### src/rtl/lsu_pkg.sv
// Shared types for the load/store unit: FSM states, error codes, RV32I opcodes/funct3
// and the access-legality helpers used when an instruction is accepted.
package lsu_pkg;

   typedef enum logic [1:0] {S_IDLE, S_REQ, S_WAIT, S_DONE} lsu_state_e;

   typedef enum logic [1:0] {
      ERR_NONE     = 2'd0,
      ERR_MISALIGN = 2'd1,
      ERR_TIMEOUT  = 2'd2,
      ERR_FUNCT3   = 2'd3
   } lsu_err_e;

   localparam logic [6:0] OP_LOAD  = 7'b0000011;
   localparam logic [6:0] OP_STORE = 7'b0100011;

   localparam logic [2:0] F3_B  = 3'd0;
   localparam logic [2:0] F3_H  = 3'd1;
   localparam logic [2:0] F3_W  = 3'd2;
   localparam logic [2:0] F3_BU = 3'd4;
   localparam logic [2:0] F3_HU = 3'd5;

   function automatic logic f3_illegal(input logic is_store, input logic [2:0] f3);
      if (is_store) return f3 > F3_W;
      return (f3 == 3'd3) || (f3 == 3'd6) || (f3 == 3'd7);
   endfunction

   // Size lives in funct3[1:0] for both signed and unsigned loads.
   function automatic logic misaligned(input logic [2:0] f3, input logic [1:0] lo);
      case (f3[1:0])
         2'd1:    return lo[0];
         2'd2:    return lo != 2'b00;
         default: return 1'b0;
      endcase
   endfunction

endpackage

### src/rtl/lsu_align.sv
// Combinational byte-lane steering: store data replication / byte enables, and
// load data extraction with sign or zero extension.
module lsu_align
   import lsu_pkg::*;
(
   input  logic [2:0]  funct3_i,
   input  logic [1:0]  addr_lo_i,
   input  logic [31:0] st_data_i,
   input  logic [31:0] rsp_data_i,
   output logic [3:0]  be_o,
   output logic [31:0] wdata_o,
   output logic [31:0] ld_data_o
);

   logic [7:0]  ld_byte;
   logic [15:0] ld_half;

   always_comb begin
      be_o    = 4'b1111;
      wdata_o = st_data_i;
      case (funct3_i[1:0])
         2'd0: begin
            be_o    = 4'b0001 << addr_lo_i;
            wdata_o = {4{st_data_i[7:0]}};
         end
         2'd1: begin
            be_o    = 4'b0011 << addr_lo_i;
            wdata_o = {2{st_data_i[15:0]}};
         end
         default: ;
      endcase
   end

   always_comb begin
      case (addr_lo_i)
         2'd0:    ld_byte = rsp_data_i[7:0];
         2'd1:    ld_byte = rsp_data_i[15:8];
         2'd2:    ld_byte = rsp_data_i[23:16];
         default: ld_byte = rsp_data_i[31:24];
      endcase
      ld_half = addr_lo_i[1] ? rsp_data_i[31:16] : rsp_data_i[15:0];

      case (funct3_i)
         F3_B:    ld_data_o = {{24{ld_byte[7]}}, ld_byte};
         F3_H:    ld_data_o = {{16{ld_half[15]}}, ld_half};
         F3_BU:   ld_data_o = {24'd0, ld_byte};
         F3_HU:   ld_data_o = {16'd0, ld_half};
         default: ld_data_o = rsp_data_i;
      endcase
   end

endmodule

### src/rtl/load_store_unit.sv
// Single-outstanding load/store unit: accepts one memory op from IDLE, issues a
// word-aligned request, waits for read data, and reports a one-cycle completion.
module load_store_unit
   import lsu_pkg::*;
#(
   parameter int ADDR_W  = 32,
   parameter int TIMEOUT = 256
) (
   input  logic              clk,
   input  logic              rst_n,
   input  logic              in_valid,
   input  logic [6:0]        in_opcode,
   input  logic [2:0]        in_funct3,
   input  logic [31:0]       in_rs2_data,
   input  logic [ADDR_W-1:0] in_res,
   output logic              out_stall,
   output logic              out_valid,
   output logic [31:0]       out_mem_rd,
   output logic [1:0]        out_error,
   output logic              mem_req_valid,
   input  logic              mem_req_ready,
   output logic              mem_req_we,
   output logic [ADDR_W-1:0] mem_req_addr,
   output logic [31:0]       mem_req_wdata,
   output logic [3:0]        mem_req_be,
   input  logic              mem_rsp_valid,
   input  logic [31:0]       mem_rsp_data
);

   localparam logic [15:0] TO_LAST = 16'(TIMEOUT - 1);

   lsu_state_e        state_q;
   lsu_err_e          err_q;
   logic              store_q;
   logic [2:0]        funct3_q;
   logic [ADDR_W-1:0] addr_q;
   logic [31:0]       data_q;
   logic [15:0]       cnt_q;
   logic              req_valid_q;
   logic              valid_q;
   logic [31:0]       rd_q;

   logic        mem_op;
   logic        in_store;
   logic        timed_out;
   logic [31:0] ld_data;

   assign in_store  = (in_opcode == OP_STORE);
   assign mem_op    = in_valid && ((in_opcode == OP_LOAD) || in_store);
   // >= also covers a load whose handshake landed on the last allowed cycle.
   assign timed_out = (cnt_q >= TO_LAST);

   lsu_align u_align (
      .funct3_i   (funct3_q),
      .addr_lo_i  (addr_q[1:0]),
      .st_data_i  (data_q),
      .rsp_data_i (mem_rsp_data),
      .be_o       (mem_req_be),
      .wdata_o    (mem_req_wdata),
      .ld_data_o  (ld_data)
   );

   always_ff @(posedge clk or negedge rst_n) begin
      if (!rst_n) begin
         state_q     <= S_IDLE;
         err_q       <= ERR_NONE;
         store_q     <= 1'b0;
         funct3_q    <= 3'd0;
         addr_q      <= '0;
         data_q      <= 32'd0;
         cnt_q       <= 16'd0;
         req_valid_q <= 1'b0;
         valid_q     <= 1'b0;
         rd_q        <= 32'd0;
      end else begin
         case (state_q)
            S_IDLE: begin
               if (mem_op) begin
                  store_q  <= in_store;
                  funct3_q <= in_funct3;
                  addr_q   <= in_res;
                  data_q   <= in_rs2_data;
                  cnt_q    <= 16'd0;
                  rd_q     <= 32'd0;
                  if (f3_illegal(in_store, in_funct3)) begin
                     state_q <= S_DONE;
                     err_q   <= ERR_FUNCT3;
                     valid_q <= 1'b1;
                  end else if (misaligned(in_funct3, in_res[1:0])) begin
                     state_q <= S_DONE;
                     err_q   <= ERR_MISALIGN;
                     valid_q <= 1'b1;
                  end else begin
                     state_q     <= S_REQ;
                     req_valid_q <= 1'b1;
                  end
               end
            end
            S_REQ: begin
               cnt_q <= cnt_q + 16'd1;
               if (mem_req_ready) begin
                  req_valid_q <= 1'b0;
                  if (store_q) begin
                     state_q <= S_DONE;
                     err_q   <= ERR_NONE;
                     valid_q <= 1'b1;
                  end else begin
                     state_q <= S_WAIT;
                  end
               end else if (timed_out) begin
                  req_valid_q <= 1'b0;
                  state_q     <= S_DONE;
                  err_q       <= ERR_TIMEOUT;
                  valid_q     <= 1'b1;
               end
            end
            S_WAIT: begin
               cnt_q <= cnt_q + 16'd1;
               if (mem_rsp_valid) begin
                  rd_q    <= ld_data;
                  state_q <= S_DONE;
                  err_q   <= ERR_NONE;
                  valid_q <= 1'b1;
               end else if (timed_out) begin
                  state_q <= S_DONE;
                  err_q   <= ERR_TIMEOUT;
                  valid_q <= 1'b1;
               end
            end
            default: begin
               state_q <= S_IDLE;
               err_q   <= ERR_NONE;
               valid_q <= 1'b0;
               rd_q    <= 32'd0;
            end
         endcase
      end
   end

   assign out_stall     = ((state_q == S_IDLE) && mem_op) || (state_q == S_REQ) || (state_q == S_WAIT);
   assign out_valid     = valid_q;
   assign out_mem_rd    = rd_q;
   assign out_error     = err_q;
   assign mem_req_valid = req_valid_q;
   assign mem_req_we    = store_q;
   assign mem_req_addr  = {addr_q[ADDR_W-1:2], 2'b00};

endmodule
### config.mk
export PLATFORM = asap7
export DESIGN_NAME = load_store_unit
export DESIGN_NICKNAME = d
export VERILOG_FILES = /design/src/rtl/lsu_pkg.sv /design/src/rtl/lsu_align.sv /design/src/rtl/load_store_unit.sv
export SDC_FILE = /design/constraint.sdc
export NUM_CORES = 1
export LEC_CHECK = 0
export BUFFER_PORTS_ARGS = -buffer_cell BUFx3_ASAP7_75t_R
export CAP_MARGIN = 20
export CORE_ASPECT_RATIO = 1.25
export CORE_MARGIN = 1.2
export CORE_UTILIZATION = 25
export CORNER = BC
export CTS_BUF_LIST = BUFx4_ASAP7_75t_R BUFx8_ASAP7_75t_R BUFx16f_ASAP7_75t_R
export CTS_CLUSTER_SIZE = 20
export DETAILED_ROUTE_END_ITERATION = 8
export GPL_TIMING_DRIVEN = 0
export PLACE_DENSITY = 0.48
export SLEW_MARGIN = 20
export SYNTH_ARGS = -nofsm -noshare
export SYNTH_HDL_FRONTEND = slang
export SYNTH_HIERARCHICAL = 1
export SYNTH_MINIMUM_KEEP_SIZE = 0
export SYNTH_SLANG_ARGS = --single-unit
export TNS_END_PERCENT = 20
### constraint.sdc
# times in ps, capacitances in fF
create_clock -name clk -period 490 [get_ports clk]
set_input_delay 24.5 -clock clk [delete_from_list [all_inputs] [get_ports clk]]
set_output_delay 24.5 -clock clk [all_outputs]
set_load 1 [all_outputs]
### Yosys cells after proc, flatten, opt, wreduce, memory -nomap -nowiden

Cells that the tools add are included.

* memory bits (writable): 0
* memories: 0
* ROM bits: 0
* latch bits: 0
* register bits: 122
* word-level logic and storage cells: 109

* magnitude comparators: 2
* div/mod/pow operators: 0
* shift-type cells: 2
* reductions and logical operators: 20
* muxes and demuxes: 51
* multipliers: 0
* equal/unequal tests: 22
* bitwise logic cells: 1
* add/sub/neg operators: 1

Operators with widths (count)
* 32-bit case mux with 4 select lines: 1
* 32-bit case mux with 3 select lines: 1
* 32-bit two-way mux: 2
* 32-bit case mux with 2 select lines: 1
* 16-bit two-way mux: 2
* 16-bit case mux with 2 select lines: 1
* 2-bit two-way mux: 13
* 8-bit case mux with 3 select lines: 1
* 1-bit two-way mux: 23
* 16-bit by 1-bit adder with 16-bit output, second input constant: 1
* 16-bit by 8-bit >= comparator with 1-bit output, second input constant: 1
* 3-bit equality test, second input constant: 4
* 2-bit case mux with 3 select lines: 2
* 3-bit inequality test, second input constant: 3
* 2-bit by 1-bit equality test with 1-bit output, second input constant: 4
* 2-bit inequality test, second input constant: 4
* 4-bit case mux with 2 select lines: 1
* 7-bit by 2-bit equality test with 1-bit output, second input constant: 1
* 7-bit by 6-bit equality test with 1-bit output, second input constant: 1
* 2-bit equality test, second input constant: 3
* 2-bit zero test: 3
* 3-bit AND reduction: 2
* 2-bit nonzero test: 3
* 1-bit logical OR: 5
* other kinds (13): 16

### Depth between registers and ports, before layout

Gate-level depths: netlist (run 1).

* depth after elaboration: 15
* gate-level depth with buffers: 9
* mapped depth without buffers: 7

### Hierarchy

Netlist (run 1), hierarchy kept.

Modules (own cells, without submodules)
* load_store_unit: cells each 624, seq. area each 46.248 um^2, area each 87.465 um^2, times used 1
* lsu_align: cells each 231, seq. area each 0.000 um^2, area each 21.039 um^2, times used 1

### Least setup slack after synthesis (run 1)

Ideal clock, no wire load.

* kind: reg2reg
* start point: register addr_q[0]
* end point: register rd_q[12] (netlist: out_mem_rd[12])
* arrival time: 197.7 ps
* setup time: 14.8 ps
* period minus slack after synthesis: 212.4 ps
* data required time: 475.2 ps
* setup slack: 277.6 ps
* buffers on the path: 2
* cell stages (with the launch flop): 10
* path through: DFFASRHQNx1 > INVx1 > BUFx3 > INVx3 > OA211x2 > AOI211x1 > BUFx3 > AO221x1 > AND4x1 > AO21x1

* word-level cells in the longest chain between the ends: 5

RTL lines
* from (decl): line load_store_unit.sv:36 `logic [ADDR_W-1:0] addr_q;`
* from (signal assigned): line load_store_unit.sv:81 `addr_q <= in_res;`
* 2-bit equality test (tied with other cells): line lsu_align.sv:35 `case (addr_lo_i)`
* 8-bit case mux with 3 select lines (*): line lsu_align.sv:35
* 32-bit case mux with 4 select lines (*): line lsu_align.sv:43 `case (funct3_i)`
* via ld_data[12]: line load_store_unit.sv:46 `logic [31:0] ld_data;`
* 32-bit two-way mux (*): line load_store_unit.sv:119 `if (mem_rsp_valid) begin`
* 32-bit case mux with 3 select lines (*): line load_store_unit.sv:76 `case (state_q)`
* to (signal assigned): line load_store_unit.sv:120 `rd_q <= ld_data;`
* to (decl): line load_store_unit.sv:41 `logic [31:0] rd_q;`

The timed path passes the listed nets; every way through them passes the cells marked *. The select of a mux whose other input is x is not followed.
A chain may end at the register's enable or synchronous reset.

### Final worst setup path (run 1)

* start point: register funct3_q[0]
* end point: output port mem_req_wdata[15]

* word-level cells in the longest chain between the ends: 2

RTL lines
* from (decl): line load_store_unit.sv:35 `logic [2:0] funct3_q;`
* from (signal assigned): line load_store_unit.sv:80 `funct3_q <= in_funct3;`
* 2-bit by 1-bit equality test with 1-bit output / 2-bit zero test (equally long branches): line lsu_align.sv:21 `case (funct3_i[1:0])`
* 32-bit case mux with 2 select lines (*): line lsu_align.sv:21
* to (decl): line load_store_unit.sv:24 `output logic [31:0] mem_req_wdata,`

Mark *: on every way between the ends. The rest lies on a longest branch, timed or not.

==> out/results.txt, run 1 <==
Result of the run - complete, no violations
Destination of the critical timing path - mem_req_wdata[15]
Critical Path Source - funct3_q[0]
Delay-heaviest family, CP - buffers and inverters
Most frequent cells in the layout - BUFx2_ASAP7_75t_R (232), BUFx3_ASAP7_75t_R (224), AO21x1_ASAP7_75t_R (149)
Post-route antenna net violation count - 0
Final number of hold-violating endpoints - 0
Core Rows - 85
HPWL reported at the end of detailed placement - 2680 µm
Fraction of layout instances using a drive strength above 1 - 45.0%
Setup slack at placement - 255 ps
Full die area - 540 µm²
Die Span Y - 25.7 µm
Number of input and output port buffers inserted - 214
Ports - 217
CP max-delay cell - DFFASRHQNx1_ASAP7_75t_R
Reg-to-reg slack, setup - 249 ps
Max capacitance violation total - 0
Starting DRC count in detailed routing - 217
Via count - 9,537
Net Switching - 0.695 mW
Largest buffer count on any clock path - 2
CP Depth - 7
Clock latency at the later pin of the worst-skew pair - 61 ps
First-pass GRT wire length - 5130 µm
Clock Pin Slew Worst Setup and Hold Paths - 10 ps
Fill count - 2,228
Worst supply voltage drop on vdd - 3850 µV
Flip-flop and latch count after synthesis - 122
Overall die width - 21.0 µm
Static Leak - 89.7 nW
Actual transition at the worst max-transition pin - 142 ps
Combinational share of power - 47.4%
Gpl congestion - 0.556
Ant. Diodes - 0
Vias per cell - 6.21
Total wire length after detailed routing - 3430 µm
Part of the total power dissipated in sequential elements - 24.6%
Total count of max-transition violations in the final report - 0
First-pass DRT Iterations - 4
Standard cell core area - 426 µm²
Routed length per placed instance - 2.23 µm
Dominant cell type by area after synthesis - DFFASRHQNx1_ASAP7_75t_R
Worst slew slack as a fraction of its limit - 55.5%
Buffers inserted during post-CTS setup optimization - 0
Time the worst path needs with I/O delays and setup - 266 ps
Share of the synthesized area in the top cell type - 42.6%
Effective utilization at floorplan - 25.5%
Proportion of synthesized flip-flops having asynchronous set or reset - 100%
Congestion Overflow GR - 0
Synth Flop Type - DFFASRHQNx1_ASAP7_75t_R
Startpoint kind of the worst setup timing path - register
Share of the cycle needed by the critical path after routing - 54.3%
Crit path largest cell delay - 38 ps
Synthesized area divided by synthesized cell count - 0.127 µm²
Switching share of power - 35.5%
Critical Path End Type - output pin
Num CTS Buffers - 17
Internal portion of total power - 1.26 mW
Crit path kind - reg2out
Post-Synthesis Cell Area - 109 µm²
Peak Freq - 3760 MHz
Total number of clock tree sinks - 122
Most common cell after layout, fill and taps aside - BUFx2_ASAP7_75t_R
Distinct cell type count after synthesis - 39
Drt drc - 0
Max FO, Critical Path - 10
Number of global-route vias before repair - 9,172
CP Cell Sequence - INVx1 -> BUFx2 -> NOR2x1 -> BUFx2 -> AND2x2 -> AO21x1 -> BUFx3
Most frequent cell on the critical path - BUFx2_ASAP7_75t_R
Yosys warning count - 33
Minimum setup slack in the final design - 224 ps
Required time of the worst setup path - 466 ps
PostCTS Resize Cnt - 0
Cell count after synthesis - 855
Largest net degree at the start of global routing - 46
Class of the worst hold path - in2reg
Buffers plus inverters on the worst setup path - 4
R2r worst-path depth - 9
# H-tree levels - 4
Worst reg2reg endpoint - out_mem_rd[10]
Post-synthesis to final-layout area growth - 43.0%
RSZ-0062 raised after global routing - no
Count of endpoints failing setup in the final report - 0
Reg-to-reg startpoint - addr_q[0]
Layout Nets - 1,464
Clock network power share - 28.0%
Power density over cell area - 12,600 nW/µm²
Global-route usage over all layers - 7.71%
Register area share after synthesis - 42.6%
TritonCTS clock tree - built
Final setup skew - 5.63 ps
Top cells by area in the synthesized netlist - DFFASRHQNx1_ASAP7_75t_R (43%), AO21x1_ASAP7_75t_R (12%), BUFx2_ASAP7_75t_R (6.1%)
Clock root buffer - BUFx8_ASAP7_75t_R
Sum of negative setup slack - 0 ps
Data arrival time at the worst-slack endpoint - 242 ps
[worst min path at each step]
stage | start | endpoint | slack [ps] | cells after the start
after floorplan | rst_n | addr_q[0] | 8 | 0
after global placement | out_error[0] | out_error[0] | 39 | 1
after CTS | in_res[21] | addr_q[21] | 2 | 5
after global routing | in_funct3[2] | funct3_q[2] | 2 | 4
final | in_funct3[2] | funct3_q[2] | 4 | 4
after detailed placement | rst_n | out_mem_rd[10] | 37 | 1
[synth_stat cells (3+ instances only)]
library cell / number
OR2x2_ASAP7_75t_R: 7
NAND2x1_ASAP7_75t_R: 16
OR5x1_ASAP7_75t_R: 4
XNOR2x2_ASAP7_75t_R: 4
AND4x1_ASAP7_75t_R: 36
DFFASRHQNx1_ASAP7_75t_R: 122
AND3x2_ASAP7_75t_R: 3
AO221x1_ASAP7_75t_R: 11
AOI21x1_ASAP7_75t_R: 6
OR4x1_ASAP7_75t_R: 9
BUFx2_ASAP7_75t_R: 91
OA211x2_ASAP7_75t_R: 25
OA21x2_ASAP7_75t_R: 10
NOR2x1_ASAP7_75t_R: 7
BUFx6f_ASAP7_75t_R: 3
OR3x1_ASAP7_75t_R: 33
OAI21x1_ASAP7_75t_R: 16
INVx1_ASAP7_75t_R: 128
AND3x1_ASAP7_75t_R: 75
AOI211x1_ASAP7_75t_R: 5
BUFx3_ASAP7_75t_R: 10
AO21x1_ASAP7_75t_R: 149
AND2x2_ASAP7_75t_R: 65
[power groups by stage]
stage	clock network (mW)	registers [mW]	logic [mW]
floorplan	0	0.483	0.627
global placement	0	0.488	0.906
detailed placement	0	0.487	0.909
CTS	0.556	0.482	0.937
global route	0.570	0.487	0.975
finish	0.548	0.482	0.927
[through the flow]
step / util (%) / hold WS (ps) / instances / instance area (µm²) / power (mW)
after detailed placement: 32.4 / 37.1 / 1363 / 138 / 1.40
after floorplan: - / 7.60 / 977 / 114 / 1.11
after global routing: 36.4 / 2.20 / 1536 / 155 / 2.03
final: 36.4 / 4.29 / 1536 / 155 / 1.96
after global placement: 32.3 / 39.2 / 1361 / 138 / 1.39
after CTS: 36.4 / 1.87 / 1536 / 155 / 1.98
[per-layer routing]
metal / routed length [µm] / GRT usage (%) / vias to the layer above
M1: - / - / 3728
M3: 1730 / 16.1 / 508
M6: 0 / 0 / 0
M2: 1250 / 15.9 / 5176
M7: 0 / 0 / -
M5: 142 / 2.70 / 0
M4: 303 / 2.90 / 125
[cell type report]
class / instances / area, µm² / area share (%)
clock inverters: 8 / 0.525 / 0.338
multi-input cells: 496 / 48.1 / 31.0
flip-flops and latches: 122 / 46.2 / 29.8
clock buffers: 24 / 6.24 / 4.02
repair buffers: 357 / 29.6 / 19.1
well taps: 170 / 4.96 / 3.19
inverters: 130 / 5.82 / 3.75
plain buffers: 105 / 8.21 / 5.29
tie cells: 124 / 5.42 / 3.49
[tightest hold or removal path, stage by stage]
cell	delay [ps]
BUFx2_ASAP7_75t_R	11
BUFx3_ASAP7_75t_R	14
AND3x1_ASAP7_75t_R	12
AO21x1_ASAP7_75t_R	13
[state kept, by name (all words and copies together) (netlist names)]
name / count
mem_req_we: 1
state_q: 2
out_valid: 1
out_error: 2
mem_req_valid: 1
data_q: 32
funct3_q: 3
addr_q: 32
cnt_q: 16
out_mem_rd: 32
[what timing repair did]
item	CTS	global route
hold buffers	141	0
endpoints found under the hold margin	109	0
setup endpoints to repair	0	0
[logic make-up (layout without fill, tap and decap cells)]
logic type	after synthesis	in the layout	share of synthesized area [%]
AOI/OAI and AO/OA	234	234	21.9
xor gates and xnor gates	4	4	0.591
buffers and inverters	235	624	12.9
DFF	122	122	42.6
other	2	124	0.0806
and+or+nand+nor	258	258	21.9
Power figures use the tool's default switching activity.
==> run 2: changes to the inputs <==
==> constraint.sdc (replaced) <==
# times in ps, capacitances in fF
create_clock -name clk -period 250 [get_ports clk]
set_input_delay 12.5 -clock clk [delete_from_list [all_inputs] [get_ports clk]]
set_output_delay 12.5 -clock clk [all_outputs]
set_load 1 [all_outputs]
==> run 2 against run 1 <==
Clock-buffer cell count stayed put. Utilization is 1.5 points higher. Largest power group unchanged. Highest routed layer unchanged. Worst setup slack worse by 210 ps. Global-route usage is 0.090 points higher. Clock power is 95% higher.
==> out/results.txt, run 2 (synthesized netlist as in run 1, its figures left out) <==
Largest net degree at the start of global routing - 46
Max capacitance violation total - 0
Layout Nets - 1,552
Total wire length after detailed routing - 3480 µm
TritonCTS clock tree - built
Clock Pin Slew Worst Setup and Hold Paths - 10 ps
Vias per cell - 6.12
Result of the run - complete, no violations
Critical Path Source - addr_q[0]
Full die area - 540 µm²
Filler-free cell count of the finished design - 1,624
Post-route antenna net violation count - 0
Most frequent cells in the layout - BUFx2_ASAP7_75t_R (315), BUFx3_ASAP7_75t_R (229), AO21x1_ASAP7_75t_R (149)
Starting DRC count in detailed routing - 209
Count of endpoints failing setup in the final report - 0
Inst Count DP - 1,363
R2r worst-path depth - 9
Peak Freq - 4160 MHz
Final hold slack - 2.54 ps
Share of the cycle needed by the critical path after routing - 96.1%
Congestion Overflow GR - 0
Fill count - 2,236
Critical Path End Type - register
Final number of hold-violating endpoints - 0
Crit path kind - reg2reg
Worst slew slack as a fraction of its limit - 54.8%
Actual transition at the worst max-transition pin - 145 ps
Max FO, Critical Path - 10
Largest buffer count on any clock path - 2
Clock latency at the later pin of the worst-skew pair - 61 ps
Number of global-route vias before repair - 9,506
Post-synthesis to final-layout area growth - 49.1%
Routed length per placed instance - 2.14 µm
Overall die width - 21.0 µm
Total number of clock tree sinks - 122
Num CTS Buffers - 17
Final core utilization - 37.9%
Sum of negative setup slack - 0 ps
Required time of the worst setup path - 293 ps
Ports - 217
Data arrival time at the worst-slack endpoint - 283 ps
Area occupied by multi-input gates - 48.2 µm²
Hold Crit Start - in_funct3[2]
Buffers inserted during post-CTS setup optimization - 0
Final setup skew - 5.59 ps
Most common cell after layout, fill and taps aside - BUFx2_ASAP7_75t_R
Reg-to-reg slack, setup - 10 ps
Worst reg2reg endpoint - out_mem_rd[10]
Core Rows - 85
First-pass GRT wire length - 5220 µm
Total power after layout - 3.85 mW
Standard cell core area - 426 µm²
Global-route usage over all layers - 7.80%
Reg-to-reg startpoint - addr_q[0]
Ant. Diodes - 0
Die Span Y - 25.7 µm
Class of the worst hold path - in2reg
Via count - 9,943
Power density over cell area - 23,800 nW/µm²
Number of input and output port buffers inserted - 214
Clock root buffer - BUFx8_ASAP7_75t_R
Time the worst path needs with I/O delays and setup - 240 ps
First-pass DRT Iterations - 4
HPWL reported at the end of detailed placement - 2680 µm
Fraction of layout instances using a drive strength above 1 - 48.4%
Destination of the critical timing path - out_mem_rd[10]
Startpoint kind of the worst setup timing path - register
Gpl congestion - 0.556
Static Leak - 95.6 nW
# H-tree levels - 4
Total count of max-transition violations in the final report - 0
Area of all sequential standard cells - 46.2 µm²
Effective utilization at floorplan - 25.5%
Worst supply voltage drop on vdd - 6970 µV
Drt drc - 0
RSZ-0062 raised after global routing - no
run 2: cell count changes in the layout (fill, tap and decap cells not counted), sizes merged:
cell / change
BUF: +88
run 2: worst min path at each step:
| stage | end | slack (ps) | depth (start not counted) |
|---|---|---|---|
| 2_1_floorplan | addr_q[0] | -4 | 0 |
| 3_3_place_gp | addr_q[13] | 34 | 3 |
| 3_5_place_dp | out_mem_rd[10] | 25 | 1 |
| 4_1_cts | state_q[0] | 0.003 | 5 |
| 5_1_grt | out_error[0] | 2 | 5 |
| 6_report | out_error[0] | 3 | 5 |
run 2: timing repair:
| action | in CTS | in global routing |
|---|---|---|
| hold endpoints to repair | 130 | 0 |
| gates resized for setup | 1 | 5 |
| hold buffers | 229 | 0 |
| setup endpoints to repair | 6 | 17 |
run 2: final cells by class:
class	count	area share, %
flip-flops and latches	122	28.6
plain buffers	105	5.12
clock buffers	24	3.86
well taps	170	3.06
clock inverters	8	0.324
multi-input cells	496	29.8
tie cells	124	3.35
repair buffers	445	22.3
inverters	130	3.60
run 2: where the power goes:
group	switching, mW	total, mW	internal [mW]
sequential	0.0901	0.945	0.854
clock	0.360	1.07	0.712
combinational	0.914	1.83	0.916
total	1.36	3.85	2.48
run 2: through the flow:
| stage | area (µm²) | worst slack, ps |
|---|---|---|
| after floorplan | 114 | 37.6 |
| after global placement | 138 | 14.0 |
| after detailed placement | 138 | 14.8 |
| after CTS | 162 | 0.769 |
| after global routing | 162 | 2.60 |
| final | 162 | 9.84 |
run 2: critical path: stages, from the launching register on:
cell                     delay, ps
DFFASRHQNx1_ASAP7_75t_R         38
INVx1_ASAP7_75t_R               10
BUFx3_ASAP7_75t_R               19
INVx3_ASAP7_75t_R               11
OA211x2_ASAP7_75t_R             32
AOI211x1_ASAP7_75t_R            28
BUFx3_ASAP7_75t_R               28
AO221x1_ASAP7_75t_R             18
AND4x1_ASAP7_75t_R              24
AO21x1_ASAP7_75t_R              13
run 2: per-layer routing:
layer,vias to the layer above,routed length (µm),global-route usage (%)
M7,-,0,0
M4,125,304,2.81
M2,5380,1270,16.1
M5,0,145,2.72
M3,534,1760,16.3
M6,0,0,0
M1,3904,-,-
